File: src/rtl/riscv_pkg.sv
// Shared RISC-V constants used by the front-end blocks.
package riscv_pkg;

    // Canonical NOP: addi x0, x0, 0
    localparam logic [31:0] NOP_INSTR    = 32'h00000013;
    localparam int          XLEN_DEFAULT = 32;

endpackage : riscv_pkg

File: src/rtl/fq_storage.sv
// Entry storage for the fetch queue: DEPTH words of {pc, instr}.
// One synchronous write port and one asynchronous read port. The contents
// are not reset, because occupancy is tracked entirely by the pointers
// and the count in the parent.
module fq_storage #(
    parameter int XLEN  = 32,
    parameter int DEPTH = 4,
    parameter int ADDRW = $clog2(DEPTH)
) (
    input  logic              clk,
    input  logic              wrEn,
    input  logic [ADDRW-1:0]  wrAddr,
    input  logic [2*XLEN-1:0] wrData,
    input  logic [ADDRW-1:0]  rdAddr,
    output logic [2*XLEN-1:0] rdData
);

    logic [2*XLEN-1:0] mem [DEPTH];

    // Write the entry selected by the write pointer
    always_ff @(posedge clk) begin
        if (wrEn) begin
            mem[wrAddr] <= wrData;
        end
    end

    // Asynchronous read of the entry selected by the read pointer
    always_comb begin
        rdData = mem[rdAddr];
    end

endmodule : fq_storage

File: src/rtl/fetch_queue.sv
// Fetch queue between instruction fetch and decode.
//
// Handshake: both sides use valid/ready. A transfer happens on a rising
// edge only when valid and ready are both high and flush is low. Once
// valid is raised the producer holds its payload until it is accepted.
// push_ready depends only on the stored count, so it never reflects
// pop_ready in the same cycle; pop outputs come from stored entries only,
// giving one cycle of latency from push to pop.
module fetch_queue
    import riscv_pkg::*;
#(
    parameter int XLEN     = XLEN_DEFAULT,
    parameter int DEPTH    = 4,
    parameter int NOP_FILL = 1
) (
    input  logic                     clk,
    input  logic                     reset,
    input  logic                     flush,
    input  logic                     push_valid,
    output logic                     push_ready,
    input  logic [XLEN-1:0]          push_instr,
    input  logic [XLEN-1:0]          push_pc,
    output logic                     pop_valid,
    input  logic                     pop_ready,
    output logic [XLEN-1:0]          pop_instr,
    output logic [XLEN-1:0]          pop_pc,
    output logic [XLEN-1:0]          pop_pcplus4,
    output logic [$clog2(DEPTH):0]   count
);

    localparam int PTRW = $clog2(DEPTH);
    localparam int CNTW = PTRW + 1;

    // DEPTH must be a power of two so the pointers wrap for free
    generate
        if ((DEPTH < 2) || ((DEPTH & (DEPTH - 1)) != 0)) begin : gBadDepth
            $error("fetch_queue: DEPTH must be a power of two and >= 2");
        end
    endgenerate

    logic [PTRW-1:0]   rdPtr;
    logic [PTRW-1:0]   wrPtr;
    logic [CNTW-1:0]   occupancy;
    logic              pushFire;
    logic              popFire;
    logic              isEmpty;
    logic [2*XLEN-1:0] headData;
    logic [XLEN-1:0]   headInstr;
    logic [XLEN-1:0]   headPc;

    // Handshake status derived from stored occupancy only
    always_comb begin
        isEmpty    = (occupancy == '0);
        push_ready = (occupancy < CNTW'(DEPTH));
        pop_valid  = !isEmpty;
        pushFire   = push_valid && push_ready && !flush;
        popFire    = pop_valid && pop_ready && !flush;
    end

    // Pointer and occupancy tracking; flush wins over any push or pop
    always_ff @(posedge clk or negedge reset) begin
        if (!reset) begin
            rdPtr     <= '0;
            wrPtr     <= '0;
            occupancy <= '0;
        end else if (flush) begin
            rdPtr     <= '0;
            wrPtr     <= '0;
            occupancy <= '0;
        end else begin
            if (pushFire) begin
                wrPtr <= wrPtr + PTRW'(1);
            end
            if (popFire) begin
                rdPtr <= rdPtr + PTRW'(1);
            end
            if (pushFire && !popFire) begin
                occupancy <= occupancy + CNTW'(1);
            end else if (popFire && !pushFire) begin
                occupancy <= occupancy - CNTW'(1);
            end
        end
    end

    fq_storage #(
        .XLEN  (XLEN),
        .DEPTH (DEPTH),
        .ADDRW (PTRW)
    ) uStorage (
        .clk    (clk),
        .wrEn   (pushFire),
        .wrAddr (wrPtr),
        .wrData ({push_pc, push_instr}),
        .rdAddr (rdPtr),
        .rdData (headData)
    );

    // Head presentation; an empty queue shows a NOP at PC 0 when enabled
    always_comb begin
        headInstr = headData[XLEN-1:0];
        headPc    = headData[2*XLEN-1:XLEN];
        if (isEmpty && (NOP_FILL != 0)) begin
            pop_instr = XLEN'(NOP_INSTR);
            pop_pc    = '0;
        end else begin
            pop_instr = headInstr;
            pop_pc    = headPc;
        end
        pop_pcplus4 = pop_pc + XLEN'(4);
        count       = occupancy;
    end

endmodule : fetch_queue

File: config.mk
export PLATFORM = ihp-sg13g2
export DESIGN_NAME = fetch_queue
export DESIGN_NICKNAME = d
export VERILOG_FILES = /design/src/rtl/riscv_pkg.sv /design/src/rtl/fq_storage.sv /design/src/rtl/fetch_queue.sv
export SDC_FILE = /design/constraint.sdc
export NUM_CORES = 1
export LEC_CHECK = 0
export BUFFER_PORTS_ARGS = -buffer_cell sg13g2_buf_4
export CAP_MARGIN = 5
export CORE_MARGIN = 25
export CORE_UTILIZATION = 55
export DETAILED_ROUTE_END_ITERATION = 8
export PLACE_DENSITY = 0.78
export SETUP_SLACK_MARGIN = 0.3
export SYNTH_ARGS = -nofsm -noshare
export SYNTH_HDL_FRONTEND = slang
export SYNTH_SLANG_ARGS = --single-unit
File: constraint.sdc
create_clock -name clk -period 1.75 [get_ports clk]
set_input_delay 0 -clock clk [delete_from_list [all_inputs] [get_ports clk]]
set_output_delay 0 -clock clk [all_outputs]
set_load 0.02 [all_outputs]
==> results of run 1 <==
==> flip-flops by register name, summed over array words and instances, names as in the netlist <==
signal	flops
count	3
rdPtr	2
uStorage.mem	256
wrPtr	2
==> worst paths after layout <==
check,from,to,slack [ns],cells after the start
setup / recovery,rdPtr[0],pop_pcplus4[30],-0.13,11
hold / removal,flush,count[0],0.04,3
setup reg to reg,count[2],uStorage.mem[1][35],0.35,7
hold reg to reg,uStorage.mem[0][8],uStorage.mem[0][8],0.31,1
max in group asynchronous,reset,rdPtr[0],1.43,2
min in group asynchronous,reset,wrPtr[0],0.30,2
==> per-layer routing <==
| metal | share of wire | up-vias | wire, microns |
|---|---|---|---|
| Metal1 | - | 4530 | - |
| Metal2 | 0.56 | 4065 | 27200 |
| Metal3 | 0.43 | 122 | 21100 |
| Metal4 | 0.013 | 0 | 648 |
| Metal5 | 0 | - | 0 |
==> final cells by class <==
type                            count  area [sq um]
Multi-Input combinational cell    537          9580
Tie cell                          256          1860
Sequential cell                   263         12900
Timing Repair Buffer              411          6570
Clock inverter                      1          5.44
Clock buffer                       49          2030
Inverter                           15          94.3
Fill cell                        1308          7940
==> report_power, final <==
part / internal, mW / switching (mW)
sequential: 10.5 / 0.713
combinational: 2.24 / 1.28
clock: 3.69 / 1.83
total: 16.4 / 3.82
==> timing repair <==
action                                 CTS  global route
endpoints found under the hold margin  266             0
pin swaps                               24            26
hold buffers                            67             0
setup endpoints to repair              184           254
setup buffers                           45            25
gates resized for setup                118            89
==> cell usage in the layout, fill, tap and decap left out, types with 7 or more instances in the layout <==
cell,synthesis,layout
a21oi_1,8,8
and2_1,69,55
and2_2,0,14
buf_1,48,64
buf_16,3,55
buf_2,8,38
buf_4,3,151
buf_8,6,85
dfrbpq_1,263,259
dlygate4sd3_1,0,67
inv_1,13,13
mux2_1,266,266
mux4_1,69,69
nand2_1,20,14
nand3_1,17,17
nor2_1,24,17
nor2_2,0,7
nor4_2,4,8
tiehi,1,256
xnor2_1,20,20
==> worst reg2reg max path, stage by stage (launching register included) <==
cell and delay, ns:
dfrbpq_1 0.19, buf_4 0.10, nand2b_2 0.15, buf_1 0.10, nor4_2 0.21, buf_1 0.18
buf_4 0.18, mux2_1 0.18
==> stage by stage <==
| stage | power [mW] | util | cells | setup TNS [ns] | hold WS (ns) |
|---|---|---|---|---|---|
| after floorplan | 13.0 | - | 1139 | 0 | 0.0970 |
| after global placement | 14.1 | 0.678 | 1345 | 0 | 0.207 |
| after detailed placement | 14.1 | 0.678 | 1345 | 0 | 0.207 |
| after CTS | 20.0 | 0.786 | 1507 | -1.38 | 0.0108 |
| after global routing | 20.8 | 0.806 | 1532 | -4.39 | 0.0522 |
| final | 20.2 | 0.806 | 1532 | -1.48 | 0.0418 |
==> cells by family (layout without fill, tap and decap cells) <==
logic type | after synthesis | in the layout | synth area share
mux | 335 | 335 | 0.322
buf+inv | 83 | 476 | 0.0360
xor+xnor | 23 | 23 | 0.0144
other cells | 1 | 256 | 0.000313
compound gates | 13 | 13 | 0.00509
flops | 263 | 263 | 0.556
simple gates | 166 | 166 | 0.0660
==> reports/qor.csv, run 1 <==
metric;value;unit
drive_gt1_frac;0.246;
cp.arrival;1.88;ns
cp_max_fo;8;
cts_root_buf;buf_8;
start_util;0.565;
startpoint_type;flop;
syn_inst;884;
grt.total_usage;0.0966;
n_tap_cell;0;
metal3_usage;0.150;
hpwl;34400;microns
setup_ws;-0.131;ns
crit_required;1.75;ns
clock_latency;0.31;ns
drt_iter0_drc;480;
drtAntennaViolNets;0;
period_needed;1.88;ns
critPathSlowestCell;dfrbpq_2;
peakVddDrop;10.2;mV
drv_fanout;0;
worstSetupPathType;reg2out;
port_buffers;169;
worst_slew_pin_slew;0.247;ns
drc;0;
critPathBufInv;5;
grt_pass1_vias;9378;
fp.dieW;255;microns
max_freq;0.532;GHz
synth.distinct_cells;30;
post_drt_via_cell_ratio;5.69;
crit_path_cell_trace;buf_16 -> buf_16 -> mux4_1 -> and2_1 -> nand3_1 -> buf_4 -> nor4_2 -> buf_2 -> nand3_1 -> xnor2_1 -> buf_4;
design_area;33000;sq um
yosysTopAreaCellShare;0.556;
period_share;1.08;
grt-ovfl-total;0;
maxSlewViolCount;0;
syn_area;23200;sq um
relSlewSlack;0.901;
cts_tree;built;
wl;49000;microns
syn2layout_area_growth;42.6;%
leakagePower;863;nW
post-synth-top-count-cell;mux2_1;
grt_util_metal2;0.246;
n_antenna_cell;0;
synthTopCellsByCount;mux2_1 (266), dfrbpq_1 (263), and2_1 (69), mux4_1 (69), buf_1 (48);
busiest_layer;Metal2;
use_metal4;0;
clock_skew;0.00885;ns
yosys_warnings;1;
cts_inserted_buffers;42;
setup_violations;21;
coreArea;41000;sq um
end_kind;primary output;
status;complete, but fails checks;
die_y;255;microns
dieArea;65100;sq um
dr.pass1.iters;4;
synth-seq-cells;263;
hp-class;in2reg;
grt_max_degree;9;
antenna_found_initial;0;
violations;setup timing;
slowest_delay;0.21;ns
wire_per_inst;32.0;microns
synthFlopType;dfrbpq_1;
avgSynthCellArea;26.2;sq um
cts.htree.levels;3;
max-clock-path-buffers;3;
clk_pin_slew;0.02;ns
grt_setup_unrepaired;yes;
std_cell_rows;53;
power_density;612;nW/um^2
cts.sinks;263;
fin_nets;1595;
synthTopCellsByArea;dfrbpq_1 (56%), mux2_1 (21%), mux4_1 (11%);
placed_cell_area;27800;sq um
ys_seq_area_frac;0.556;
gp_congestion;0.555;
num_io_pins;170;
vias;8717;
maxCapViolCount;0;
cpLargestDelayFamily;buffers and inverters;
synth_top_area_cell;dfrbpq_1;
dp_slack;0.0114;ns
report.final.hold_viol_count;0;
grt_first_pass_wirelength;72300;microns
Power figures use the tool's default switching activity.
==> run 2, diff against run 1 <==
CORE_MARGIN = 18   (was 25)
clock period = 2.4 ns   (was 1.75 ns; I/O delays follow)
==> reports/qor.csv, run 2 (synthesis results as in run 1) <==
metric;value;unit
maxCapViolCount;0;
coreArea;41800;sq um
grt.total_usage;0.0987;
grt_pass1_vias;9198;
top_register;uStorage.mem;
wl;43500;microns
num_io_pins;170;
start_util;0.554;
drt_iter0_drc;386;
antenna_found_initial;0;
report.final.hold_viol_count;0;
fin_nets;1514;
startpoint_type;flop;
worstSetupPathType;reg2out;
drv_fanout;0;
std_cell_rows;54;
clk_pin_slew;0.03;ns
grt_first_pass_wirelength;67000;microns
placed_cell_area;27300;sq um
period_share;0.830;
layout_common_cells;mux2_1 (266), dfrbpq_1 (262), tiehi (256), buf_4 (174), buf_1 (71);
gp_congestion;0.553;
wirelength_metal2;23700;microns
cp_max_fo;7;
fp.dieW;241;microns
leakagePower;974;nW
status;finished clean;
vias;8183;
post_drt_via_cell_ratio;5.64;
hpwl;33100;microns
cts_tree;built;
cts.htree.levels;3;
syn2layout_area_growth;32.4;%
drive_gt1_frac;0.173;
hp-class;in2reg;
grt_max_degree;9;
max_freq;0.502;GHz
dieArea;58200;sq um
layout_commonest_cell;mux2_1;
worst_slew_pin_slew;0.438;ns
fin_util;0.733;
die_y;241;microns
maxSlewViolCount;0;
design_area;30700;sq um
grt_setup_unrepaired;yes;
end_kind;primary output;
whs;0.243;ns
cts.sinks;263;
wire_per_inst;30.0;microns
clock_latency;0.31;ns
power_density;468;nW/um^2
max-clock-path-buffers;3;
num-fill-cells;1644;
port_buffers;169;
metal4_length;336;microns
period_needed;1.99;ns
crit_required;2.40;ns
setup_violations;0;
n_antenna_cell;0;
cts_inserted_buffers;42;
dr_wl_metal3;19400;microns
n_tap_cell;0;
dr.pass1.iters;4;
cts_root_buf;buf_8;
cp.arrival;1.99;ns
drc;0;
grt-ovfl-total;0;
p_total;14.3;mW
largest_register_ffs;256;
clock_skew;0.00681;ns
setup_tns;0;ns
relSlewSlack;0.825;
peakVddDrop;8.52;mV
drtAntennaViolNets;0;
## run 2: changes by cell type in the layout (fill, tap and decap cells not counted), moves of 13 or more
cell and delta:
and2_1 +13, and2_2 -13, buf_16 -15, buf_2 -24, buf_4 +23, buf_8 -73
## run 2: critical path, cell delays in order, from the launching register on
cell and delay, ns:
dfrbpq_2 0.22, buf_4 0.09, mux4_1 0.23, and2_2 0.15, nand4_1 0.12, buf_2 0.11, or4_1 0.28, buf_1 0.14
nand2b_1 0.10, mux2_1 0.14, buf_4 0.10
## run 2: through the flow
step                      setup WS (ns)  std cells
after floorplan                   0.822       1139
after global placement            0.331       1321
after detailed placement          0.268       1321
after CTS                         0.273       1444
after global routing              0.277       1451
final                             0.408       1451
## run 2: layout make-up
cell class,count,area [sq um],share of cell area
Multi-Input combinational cell,537,9460,0.308
Clock inverter,1,5.44,0.000177
Tie cell,256,1860,0.0606
Sequential cell,263,12900,0.420
Inverter,15,92.5,0.00302
Clock buffer,49,2030,0.0661
Timing Repair Buffer,330,4350,0.142
## run 2: final timing paths
kind | startpoint | to | slack, ns | cells past startpoint
setup reg to reg | count[2] | uStorage.mem[0][36] | 0.71 | 6
min in group asynchronous | reset | rdPtr[0] | 0.31 | 2
max in group asynchronous | reset | wrPtr[0] | 2.07 | 2
hold reg to reg | uStorage.mem[0][12] | uStorage.mem[0][12] | 0.31 | 1
setup / recovery | rdPtr[0] | pop_pcplus4[18] | 0.41 | 10
hold / removal | flush | wrPtr[1] | 0.24 | 3
## run 2: what timing repair did
item                       4_1_cts  5_1_grt
setup buffers                    5        7
pin swaps                        3        7
hold buffers                    68        0
setup endpoints to repair       31       21
hold endpoints to repair       269        0
gates resized for setup          6       13
## run 2: metal layers
layer / vias to the layer above / part of all wire / track usage
Metal4: 0 / 0.0077 / 0
Metal2: 3776 / 0.55 / 0.245
Metal1: 4356 / - / -
Metal3: 51 / 0.45 / 0.159
Metal5: - / 0 / 0
## run 2: power breakdown
part	internal [mW]	switching, mW
clock network	2.69	1.32
registers	7.63	0.508
logic	1.37	0.818
==> run 3, diff against run 2 <==
ABC_AREA = 1   (was not set)
CORE_UTILIZATION = 52   (was 55)
clock period = 1.8 ns   (was 2.4 ns; I/O delays follow)
==> reports/qor.csv, run 3 <==
metric;value;unit
num-fill-cells;1625;
grt_pass1_vias;12500;
worst_slew_pin_slew;0.217;ns
grt_setup_unrepaired;yes;
clk_pin_slew;0.02;ns
n_tap_cell;0;
synthTopCellsByCount;o21ai_1 (343), nand2_1 (303), dfrbpq_1 (263);
cts_tree;built;
relSlewSlack;0.913;
start_util;0.532;
fin_nets;2392;
drt_iter0_drc;900;
port_buffers;169;
synth.distinct_cells;28;
vias;13200;
leakagePower;926;nW
cts.htree.levels;3;
final-seq-area;12900;sq um
peakVddDrop;24.6;mV
maxSlewViolCount;0;
gp_congestion;0.484;
antenna_found_initial;0;
dr.pass1.iters;5;
fin_cells;2329;
end_kind;primary output;
synthTopCellsByArea;dfrbpq_1 (55%), o21ai_1 (13%), nand2_1 (9.4%);
syn_area;23500;sq um
hpwl;37100;microns
grt.total_usage;0.111;
r2r_slack;0.30;ns
top_register;uStorage.mem;
hp-class;in2reg;
power_density;816;nW/um^2
coreArea;44100;sq um
maxCapViolCount;0;
crit_required;1.80;ns
period_needed;2.63;ns
status;complete, but fails checks;
layout_commonest_cell;o21ai_1;
drtAntennaViolNets;0;
synth_top_area_cell;dfrbpq_1;
num_io_pins;170;
cts.sinks;263;
setup_violations;26;
max-clock-path-buffers;3;
synth-seq-cells;263;
clock_skew;0.00557;ns
ys_seq_area_frac;0.549;
fp.dieW;248;microns
synthFlopType;dfrbpq_1;
report.final.hold_viol_count;0;
clock_latency;0.31;ns
std_cell_rows;55;
yosysTopAreaCellShare;0.549;
drv_fanout;0;
layout_common_cells;o21ai_1 (343), nand2_1 (283), dfrbpq_1 (258), tiehi (256), buf_1 (191);
wire_per_inst;24.8;microns
drive_gt1_frac;0.213;
whs;0.0829;ns
multi_input_area;9130;sq um
place_inst;2120;
dieArea;61700;sq um
violations;setup timing;
post-synth-top-count-cell;o21ai_1;
cp_max_fo;8;
die_y;248;microns
syn_inst;1565;
drc;0;
n_antenna_cell;0;
setup_ws;-0.830;ns
wl;57700;microns
metal4_length;3650;microns
grt-ovfl-total;0;
avgSynthCellArea;15.0;sq um
wirelength_metal2;31900;microns
yosys_warnings;1;
cts_root_buf;buf_8;
cts_inserted_buffers;42;
worstSetupPathType;reg2out;
largest_register_ffs;256;
dr_wl_metal3;22100;microns
cp.arrival;2.63;ns
grt_first_pass_wirelength;82800;microns
syn2layout_area_growth;49.0;%
startpoint_type;flop;
grt_max_degree;9;
period_share;1.46;
max_freq;0.380;GHz
post_drt_via_cell_ratio;5.65;
## run 3: cell types whose count changed after synthesis, moves of 75 or more
cell,change
o21ai_1,+338
nand2_1,+283
a21oi_1,+121
mux2_1,-266
nand2b_1,+75
inv_1,+160
## run 3: critical path, stage by stage, from the launching register on
cell	delay, ns
dfrbpq_2	0.21
buf_8	0.09
nand2_1	0.09
nand3_1	0.08
nand3_1	0.14
buf_1	0.11
nor3_2	0.11
nand4_1	0.15
nor3_2	0.18
nand4_1	0.12
buf_2	0.11
nor3_2	0.12
nand4_1	0.13
buf_4	0.12
nor3_2	0.17
buf_1	0.14
xor2_1	0.13
buf_4	0.13
## run 3: power breakdown
group          switching (mW)  internal [mW]
logic                    5.41           5.67
clock network            1.78           3.58
registers               0.876           11.3
total                    8.06           20.5
## run 3: metrics by stage
step	setup slack [ns]	util	area [sq um]	power (mW)	setup TNS [ns]
after floorplan	-0.202	-	25600	16.5	-1.24
after global placement	-0.250	0.656	28900	19.7	-2.67
after detailed placement	-0.322	0.656	28900	20.0	-3.86
after CTS	-0.528	0.760	33500	26.6	-9.17
after global routing	-0.968	0.793	35000	29.8	-19.23
final	-0.830	0.793	35000	28.6	-15.43
## run 3: layout make-up
type | instances | area share
repair buffers | 572 | 0.229
multi-input cells | 1010 | 0.261
clock buffers | 49 | 0.0579
tie cells | 256 | 0.0531
flip-flops and latches | 263 | 0.368
inverters | 178 | 0.0304
clock inverters | 1 | 0.000156
## run 3: final timing paths
check	start	end	cells past startpoint
min	push_valid	wrPtr[0]	4
max in group asynchronous	reset	rdPtr[1]	2
min reg2reg	uStorage.mem[1][11]	uStorage.mem[1][11]	2
max	rdPtr[0]	pop_pcplus4[27]	17
max reg2reg	count[1]	count[2]	16
min in group asynchronous	reset	wrPtr[1]	2
## run 3: logic make-up after synthesis
group / Yosys count / share of synthesized area
other: 1 / 0.000309
buffers and inverters: 291 / 0.0821
XOR/XNOR: 14 / 0.00866
AND/OR/NAND/NOR: 519 / 0.175
AO/OA/AOI/OAI: 477 / 0.185
flip-flops: 263 / 0.549
## run 3: layer usage
| metal | global-route usage | share of wire |
|---|---|---|
| Metal2 | 0.296 | 0.55 |
| Metal3 | 0.161 | 0.38 |
| Metal4 | 0.00324 | 0.063 |
| Metal5 | 0 | 0.00052 |
## run 3: timing repair
item,CTS,global route
pin swaps,45,64
endpoints found under the setup margin,195,291
setup buffers,49,43
gates resized for setup,197,177
endpoints found under the hold margin,268,0
hold buffers,67,0
